## src/rtl/frame_datagram_sync.sv

```systemverilog
// frame_datagram_sync: holds a game-core datagram and commits it to the
// quadrant outputs only on a synchronised vblank rising edge.
// Ports: clk, rst (sync, active-high); in_valid/in_ready/in_datagram offer;
// vblank level; overrun_clr; datagram_out, commit_pulse, frame_count, overrun.
// MESSAGE_SIZE defaults to the constants.svh datagram width (12 bits).
// Macro OVERWRITE_PENDING_EN: a new offer may replace a pending datagram.
module frame_datagram_sync #(
   parameter int MESSAGE_SIZE = 12,
   parameter int SYNC_STAGES  = 2
) (
   input  logic                    clk,
   input  logic                    rst,
   input  logic                    in_valid,
   output logic                    in_ready,
   input  logic [MESSAGE_SIZE-1:0] in_datagram,
   input  logic                    vblank,
   input  logic                    overrun_clr,
   output logic [MESSAGE_SIZE-1:0] datagram_out,
   output logic                    commit_pulse,
   output logic [7:0]              frame_count,
   output logic                    overrun
);

   typedef enum logic [1:0] {
      IDLE,
      PENDING,
      COMMIT
   } state_t;

   state_t                  state;
   logic [MESSAGE_SIZE-1:0] staging;
   logic [SYNC_STAGES-1:0]  sync_q;
   logic [SYNC_STAGES-1:0]  fill_q;
   logic                    synced;
   logic                    settled;
   logic                    vb_prev;
   logic                    armed;
   logic                    vb_rise;
   logic                    xfer;

   assign synced  = sync_q[SYNC_STAGES-1];
   assign settled = fill_q[SYNC_STAGES-1];

`ifdef OVERWRITE_PENDING_EN
   assign in_ready = !rst && (state == IDLE || state == PENDING);
`else
   assign in_ready = !rst && (state == IDLE);
`endif

   assign xfer = in_valid && in_ready;

   // fill_q marks when the chain holds real samples rather than reset
   // zeros; a rise is only armed once a real low has been seen, so a
   // vblank already high at reset release is ignored.
   always_ff @(posedge clk) begin
      if (rst) begin
         sync_q  <= '0;
         fill_q  <= '0;
         vb_prev <= 1'b0;
         armed   <= 1'b0;
         vb_rise <= 1'b0;
      end else begin
         sync_q  <= {sync_q[SYNC_STAGES-2:0], vblank};
         fill_q  <= {fill_q[SYNC_STAGES-2:0], 1'b1};
         vb_prev <= synced;
         armed   <= armed | (settled & ~synced);
         vb_rise <= settled & armed & synced & ~vb_prev;
      end
   end

   always_ff @(posedge clk) begin
      if (rst) begin
         state        <= IDLE;
         staging      <= '0;
         datagram_out <= '0;
         commit_pulse <= 1'b0;
         frame_count  <= 8'd0;
      end else begin
         commit_pulse <= 1'b0;
         if (vb_rise)
            frame_count <= frame_count + 8'd1;
         unique case (state)
            IDLE: begin
               // a rise coinciding with acceptance belongs to this frame,
               // so the datagram waits for the next one
               if (xfer) begin
                  staging <= in_datagram;
                  state   <= PENDING;
               end
            end
            PENDING: begin
`ifdef OVERWRITE_PENDING_EN
               if (xfer)
                  staging <= in_datagram;
               if (vb_rise) begin
                  datagram_out <= xfer ? in_datagram : staging;
                  commit_pulse <= 1'b1;
                  state        <= COMMIT;
               end
`else
               if (vb_rise) begin
                  datagram_out <= staging;
                  commit_pulse <= 1'b1;
                  state        <= COMMIT;
               end
`endif
            end
            COMMIT: begin
               state <= IDLE;
            end
            default: begin
               state <= IDLE;
            end
         endcase
      end
   end

`ifdef OVERWRITE_PENDING_EN
   // set has priority over clear
   always_ff @(posedge clk) begin
      if (rst)
         overrun <= 1'b0;
      else if (state == PENDING && xfer)
         overrun <= 1'b1;
      else if (overrun_clr)
         overrun <= 1'b0;
   end
`else
   logic unused_overrun_clr;
   assign unused_overrun_clr = overrun_clr;
   assign overrun = 1'b0;
`endif

endmodule

```

## config.mk

```make
export PLATFORM = asap7
export DESIGN_NAME = frame_datagram_sync
export DESIGN_NICKNAME = d
export VERILOG_FILES = /design/src/rtl/frame_datagram_sync.sv
export SDC_FILE = /design/constraint.sdc
export NUM_CORES = 1
export LEC_CHECK = 0
export ABC_AREA = 1
export ABC_CLOCK_PERIOD_IN_PS = 242
export BUFFER_PORTS_ARGS = -buffer_cell BUFx2_ASAP7_75t_R
export CORE_MARGIN = 1.2
export CORE_UTILIZATION = 25
export CORNER = BC
export DETAILED_ROUTE_END_ITERATION = 10
export SKIP_LAST_GASP = 1
export SLEW_MARGIN = 20
export SYNTH_ARGS = -nofsm -noshare
export SYNTH_HDL_FRONTEND = slang
export SYNTH_SLANG_ARGS = --single-unit
```

## constraint.sdc

```tcl
# times in ps, capacitances in fF
create_clock -name clk -period 242 [get_ports clk]
set_input_delay 24.2 -clock clk [delete_from_list [all_inputs] [get_ports clk]]
set_output_delay 24.2 -clock clk [all_outputs]
set_load 2 [all_outputs]
```

==> impl_metrics.ini, run 1 <==
[run_status]
status = completed

[finish]
layout.nets = 247
area.growth.synth_to_final_pct = 24.05
layout-drive-gt1-share_pct = 35.93
num_antenna_cells = 0
fin_cells = 303
num-fill-cells = 480

[pwr]
ir_drop_mv = 4.047
powerDensity_nw_per_um2 = 15430
power.total_mw = 0.4699
leakage_nw = 16.49

[timing]
drv_slew = 0
hold_violations = 0
setup_violations = 0
worst_pin_slew_ps = 102.2
relSlewSlack_pct = 68.06
fmax_mhz = 6088
fin_skew_ps = 3.466
whs_ps = 6.246
tns_ps = 0
fin_crit_sh_pct = 67.88
period_needed_ps = 164.3
fin_ws_ps = 77.74
rsz0062_at_grt = no

[synthesis]
synth_cell_types = 25
ys_top_cells_by_area = DFFHQNx1, AOI211x1, NOR2x1, NAND2x1, INVx1
synth_warnings = 1
netlist.area_leader.share_pct = 49.88
avgSynthCellArea_sq_um = 0.1379
seq_area_frac_synth_pct = 49.88
syn_area_sq_um = 24.55
ys_seq_elements = 42
syn_nets = 195
yosys.area.top_type = DFFHQNx1
syn_inst = 178

[floorplanning]
dieArea_sq_um = 151.5
rows = 36
boundaryPins = 40
die_x_microns = 12.31
die_y_microns = 12.31
core_area_sq_um = 95.53
start_util_pct = 25.70

[cts]
cts_tree = done
clock-root-buffer = BUFx2
cts_buffers = 5
clock_tree.buffer_depth = 2
ctsHtreeMaxLevel = 2
clk_latency_ps = 39
clock_sinks = 42
path_clk_slew_ps = 28

[placed_design]
portBuffers = 37
gp_congestion = 0.5037
dp_slack_ps = 68.58
dp.cells = 280
hpwl_microns = 280.7

[grt]
grt_max_degree = 25
grt_pass1_vias = 1531
grt_use_total_pct = 3.371
grt.overflow.total = 0
grt_pass1_wl_microns = 660

[routing]
wl_per_cell_microns = 1.274
drt_iter0_drc = 22
ant_nets = 0
num_vias = 1500
wl_microns = 386
wl_m3_microns = 175
drc = 0
viasPerCell = 4.950
m4_length_microns = 16
drt_pre_antenna_iters = 2
wl_m2_microns = 163

[hold_path]
hp-class = primary input to register

[setup_path]
critPathArrivalTime_ps = 194
critPathRequiredTime_ps = 271
critPathSlowestCell = DFFHQNx1
critPathMaxFanout = 5
critical_path_class = register to register
critical_path.max_stage_delay_ps = 53
cp-end-kind = register
critical_path.cell_chain = NOR2x1 > NAND2x1 > NOR2x1 > NAND2x1 > OAI21x1 > AOI21x1
startpoint_type = register

[flow_run]
drv_cap = 0
==> what timing repair did <==
action,4_1_cts,5_1_grt
hold buffers,14,1
setup buffers,0,0
resized for setup,0,0
endpoints found under the hold margin,14,1
endpoints found under the setup margin,0,0
==> per-stage QoR <==
stage | utilization, % | instance area [sq um]
final | 31.88 | 30.46
after global routing | 31.88 | 30.46
after CTS | 31.81 | 30.38
after global placement | 29.91 | 28.58
after floorplan | - | 24.55
after detailed placement | 29.91 | 28.58
==> cell usage after synthesis <==
master / count
DFFHQNx1: 42
INVx1: 37
NOR2x1: 22
NAND2x1: 20
AOI211x1: 12
OA211x2: 12
BUFx2: 5
AND3x1: 4
AND2x2: 3
OAI21x1: 3
AOI21x1: 2
BUFx6f: 2
OA21x2: 2
AND3x4: 1
AND4x1: 1
AO21x1: 1
AO32x1: 1
BUFx12f: 1
BUFx3: 1
INVx2: 1
INVx4: 1
NAND2x2: 1
NAND3x1: 1
OR4x1: 1
TIELOx1: 1
==> where the power goes <==
group          leakage [nW]  internal [mW]  total (mW)  switching, mW
registers              6.86          0.270       0.275        0.00509
clock network         0.576         0.0711       0.155         0.0842
logic                  9.05         0.0184      0.0394         0.0210
==> layer usage <==
metal  part of all wire, %  GRT usage [%]
M4                     4.1          1.086
M7                       0              0
M3                      45          6.517
M5                     8.0          2.021
M6                       0              0
M2                      42          6.921
==> critical path, delay by kind of cell (launching register included) <==
family / cells / cell delay (ps)
compound gates: 2 / 21
flops: 1 / 53
simple gates: 4 / 79
==> area by class of cell <==
cell class	count	area (sq um)	area share [%]
clock buffer	8	0.7873	2.585
multi-input combinational	87	9.492	31.16
sequential	42	12.25	40.21
tap	72	2.100	6.893
tie	1	0.04374	0.1436
inverter	39	1.764	5.792
timing repair buffer	54	4.024	13.21
==> cells in the final DEF (no fill, tap or decap), drive strengths merged <==
cell type  instances
AND2               3
AND3               5
AND4               1
AO21               1
AO32               1
AOI21              2
AOI211            12
BUF               62
DFFHQN            42
INV               39
NAND2             21
NAND3              1
NOR2              22
OA21               2
OA211             12
OAI21              3
OR4                1
TIELO              1
==> logic make-up (layout without fill, tap and decap cells) <==
| group | after synthesis | in the layout | share of synthesized area [%] |
|---|---|---|---|
| simple gates | 54 | 54 | 20.37 |
| buf+inv | 48 | 101 | 11.28 |
| flops | 42 | 42 | 49.88 |
| compound gates | 33 | 33 | 18.29 |
| other cells | 1 | 1 | 0.1781 |
==> path summary, 6_finish.rpt <==
path,startpoint,endpoint,slack [ps],cells past startpoint
setup / recovery,vb_rise,frame_count[5],78,6
hold / removal,vblank,sync_q[0],6,3
hold reg to reg,sync_q[0],sync_q[1],34,1
setup reg to reg,vb_rise,frame_count[5],78,6
==> flip-flops by register name, summed over array words and instances (netlist names) <==
signal and flops:
staging 12, vb_prev 1, fill_q 2, commit_pulse 1, sync_q 2, armed 1, vb_rise 1, frame_count 8
state 2, datagram_out 12
Note: power is estimated with default switching activity, not from simulation.
==> inputs of run 2 (changes only) <==
Settings changed: ABC_CLOCK_PERIOD_IN_PS 242 to 171.
Clock period 242 ps to 171 ps, I/O delays scaled along.
==> impl_metrics.ini, run 2 (same netlist as run 1, synthesis figures left out) <==
[cts]
path_clk_slew_ps = 26
clock-root-buffer = BUFx2
clk_latency_ps = 38
cts_tree = done
clock_sinks = 42
cts_resized = 0
ctsHtreeMaxLevel = 2
clock_tree.buffer_depth = 2
cts_buffers = 5

[finish]
final_common_cell = BUFx2
postLayoutCellArea_sq_um = 30.62
num_antenna_cells = 0
top_regs = datagram_out x12, staging x12, frame_count x8
final_cell_mix = BUFx2, DFFHQNx1, INVx1
layout.nets = 252
area.growth.synth_to_final_pct = 24.70
layout-drive-gt1-share_pct = 37.02
fin_cells = 307

[routing]
ant_nets = 0
m4_length_microns = 20
viasPerCell = 4.912
wl_m2_microns = 159
drc = 0
drt_pre_antenna_iters = 2
num_vias = 1508
drt_iter0_drc = 54
wl_m3_microns = 191
wl_per_cell_microns = 1.296
wl_microns = 398

[timing]
tns_ps = 0
period_needed_ps = 153.4
rsz0062_at_grt = no
whs_ps = 2.746
fin_skew_ps = 2.457
hold_violations = 0
relSlewSlack_pct = 83.73
drv_slew = 0
worst_pin_slew_ps = 52.05
fmax_mhz = 6520
fin_crit_sh_pct = 89.70
setup_violations = 0

[pwr]
leakage_nw = 16.82
ir_drop_mv = 3.770
powerDensity_nw_per_um2 = 20040

[grt]
grt_most_used_layer = M3
grt_max_degree = 24
grt_use_total_pct = 3.466
grt_pass1_vias = 1592
grt_pass1_wl_microns = 680
globalRoutem4Util_pct = 1.298
globalRoutem3Util_pct = 7.003
gr-usage-m2_pct = 6.840
grt.overflow.total = 0

[setup_path]
critPathMaxFanout = 5
critPathRequiredTime_ps = 200
cp-end-kind = register
startpoint_type = register
critical_path_class = register to register
critPathArrivalTime_ps = 183

[floorplanning]
boundaryPins = 40
die_x_microns = 12.31
start_util_pct = 25.70
dieArea_sq_um = 151.5
core_area_sq_um = 95.53
die_y_microns = 12.31
rows = 36

[placed_design]
gp_congestion = 0.5060
portBuffers = 37
hpwl_microns = 298.2
dp.cells = 285
post_dp_cell_area_sq_um = 29.01

[hold_path]
hp-class = primary input to register

[flow_run]
drv_cap = 0

[run_status]
status = completed
==> run 2: cell count changes in the layout (fill, tap and decap cells not counted) <==
cell / previous run / this run
BUFx4f: 1 / 0
BUFx2: 58 / 59
BUFx3: 1 / 6
BUFx12: 1 / 0
==> run 2: worst paths after layout <==
path	cells after the start	from	to	slack (ps)
worst max-delay path	6	vb_rise	frame_count[5]	18
worst min register to register	1	sync_q[0]	sync_q[1]	34
worst min-delay path	4	in_datagram[2]	staging[2]	3
worst max register to register	6	vb_rise	frame_count[5]	18
==> run 2: final cells by class <==
class,count,area (sq um)
Fill cell,469,64.91
Tap cell,72,2.100
Clock buffer,7,0.5103
Multi-Input combinational cell,87,9.492
Timing Repair Buffer,59,4.461
Tie cell,1,0.04374
Sequential cell,42,12.25
Inverter,39,1.764
==> run 2: critical path, cell delays in order (launching register included) <==
cell and delay, ps:
DFFHQNx1 53, NOR2x1 16, NAND2x1 14, NOR2x1 17, NAND2x1 22, OAI21x1 11
AOI21x1 11
==> run 2: through the flow <==
stage | setup WS [ps] | power [mW] | util, %
5_1_grt | 7.369 | 0.6329 | 32.05
2_1_floorplan | 15.59 | 0.4454 | -
3_3_place_gp | 17.01 | 0.4551 | 30.37
3_5_place_dp | 15.24 | 0.4557 | 30.37
6_report | 17.62 | 0.6137 | 32.05
4_1_cts | 16.65 | 0.6202 | 32.05
==> run 2: what timing repair did <==
item	4_1_cts	5_1_grt
endpoints found under the hold margin	14	0
setup buffers	0	0
hold buffers	15	0
==> run 2: metal layers <==
layer,vias to the layer above,share of wire (%)
M5,0,6.8
M4,30,5.0
M2,767,40
M7,-,0
M6,0,0
M3,46,48
M1,665,-
==> run 2: where the power goes <==
group	leakage, nW	switching [mW]	internal [mW]
logic	9.65	0.0305	0.0276
registers	6.86	0.00720	0.382
clock network	0.304	0.112	0.0546
total	16.8	0.149	0.464
==> inputs of run 3 (changes only) <==
Settings changed: ABC_CLOCK_PERIOD_IN_PS 171 to 180, CTS_BUF_LIST from default to BUFx4_ASAP7_75t_R BUFx8_ASAP7_75t_R BUFx16f_ASAP7_75t_R.
Clock period 171 ps to 180 ps, I/O delays scaled along.
==> impl_metrics.ini, run 3 (same netlist as run 1, synthesis figures left out) <==
[setup_path]
r2r.worst_path.cells = 6
critPathRequiredTime_ps = 213
cp-end-kind = register
regToRegStartpoint = vb_rise
startpoint_type = register
critPathArrivalTime_ps = 184
critPathMaxFanout = 5
critical_path_class = register to register
rr_endpoint = frame_count[5]
rrSetupSlack_ps = 29

[cts]
clk_latency_ps = 42
clock_sinks = 42
cts_buffers = 5
ctsHtreeMaxLevel = 2
clock_tree.buffer_depth = 2
clock-root-buffer = BUFx4
path_clk_slew_ps = 17
cts_tree = done

[routing]
drt_pre_antenna_iters = 2
viasPerCell = 5.000
drc = 0
ant_nets = 0
wl_microns = 397
num_vias = 1545
drt_iter0_drc = 33
wl_per_cell_microns = 1.285

[placed_design]
gp_congestion = 0.5082
portBuffers = 37
post_dp_cell_area_sq_um = 28.96
hpwl_microns = 295.9

[grt]
grt_pass1_wl_microns = 677
grt_use_total_pct = 3.525
grt.overflow.total = 0
grt_max_degree = 24
grt_pass1_vias = 1555

[timing]
drv_slew = 0
hold_violations = 0
relSlewSlack_pct = 83.44
fmax_mhz = 6615
fin_skew_ps = 1.849
worst_pin_slew_ps = 53.00
setup_violations = 0
period_needed_ps = 151.2
fin_crit_sh_pct = 83.98
rsz0062_at_grt = no
tns_ps = 0

[floorplanning]
boundaryPins = 40
core_area_sq_um = 95.53
dieArea_sq_um = 151.5
die_y_microns = 12.31
rows = 36
die_x_microns = 12.31
start_util_pct = 25.70

[run_status]
status = completed

[flow_run]
drv_cap = 0

[finish]
layout.nets = 254
final-seq-area_sq_um = 12.25
final_cell_mix = BUFx2, DFFHQNx1, INVx1
top_regs = datagram_out x12, staging x12, frame_count x8
num_antenna_cells = 0
layout-drive-gt1-share_pct = 37.55
postLayoutCellArea_sq_um = 30.91
num-fill-cells = 459
final_util_pct = 32.36
final_common_cell = BUFx2
area.growth.synth_to_final_pct = 25.89
multiInputGateArea_sq_um = 9.492

[pwr]
leakage_nw = 16.98
ir_drop_mv = 4.626
powerDensity_nw_per_um2 = 20300

[hold_path]
worstHoldStart = in_datagram[1]
min_path_cells = 4
hold_path_end = staging[1]
hp-class = primary input to register
-- run 3: final cells by class --
cell class,instances,area share (%)
clock buffer,7,2.311
inverter,39,5.708
multi-input combinational,87,30.71
sequential,42,39.62
tap,72,6.792
tie,1,0.1415
timing repair buffer,61,14.72
-- run 3: where the power goes --
part	internal, mW	total (mW)	leakage (nW)	switching, mW
combinational	0.0270	0.0561	9.58	0.0291
clock	0.0930	0.200	0.533	0.107
sequential	0.364	0.371	6.86	0.00681
-- run 3: worst max-delay path by stage --
stage                endpoint  slack, ps     from  depth (start not counted)
2_1_floorplan  frame_count[6]         25  vb_rise                          6
3_3_place_gp   frame_count[6]         26  vb_rise                          6
3_5_place_dp   frame_count[6]         25  vb_rise                          6
4_1_cts        frame_count[5]         29  vb_rise                          6
5_1_grt        frame_count[5]         22  vb_rise                          6
6_report       frame_count[5]         29  vb_rise                          6
-- run 3: critical path: stages (launching register included) --
cell and delay [ps]:
DFFHQNx1 51, NOR2x1 16, NAND2x1 14, NOR2x1 17, NAND2x1 22, OAI21x1 11
AOI21x1 11
-- run 3: layer usage --
metal / up-vias / wire length (microns) / GRT usage, %
M1: 669 / - / -
M2: 788 / 167 / 7.358
M3: 56 / 181 / 6.517
M4: 32 / 21 / 1.457
M5: 0 / 26 / 2.049
M6: 0 / 0 / 0
M7: - / 0 / 0
-- run 3: what timing repair did --
action / CTS / global route
hold buffers: 15 / 2
endpoints found under the setup margin: 0 / 0
endpoints found under the hold margin: 14 / 2
gates resized for setup: 0 / 0
setup buffers: 0 / 0
-- run 3: through the flow --
stage	power (mW)	setup WS, ps	cells	hold slack (ps)
2_1_floorplan	0.4232	24.59	178	20.15
3_3_place_gp	0.4324	25.87	285	31.89
3_5_place_dp	0.4328	24.62	285	31.96
4_1_cts	0.6320	28.55	307	0.5868
5_1_grt	0.6468	21.88	309	0.4912
6_report	0.6275	28.83	309	1.224
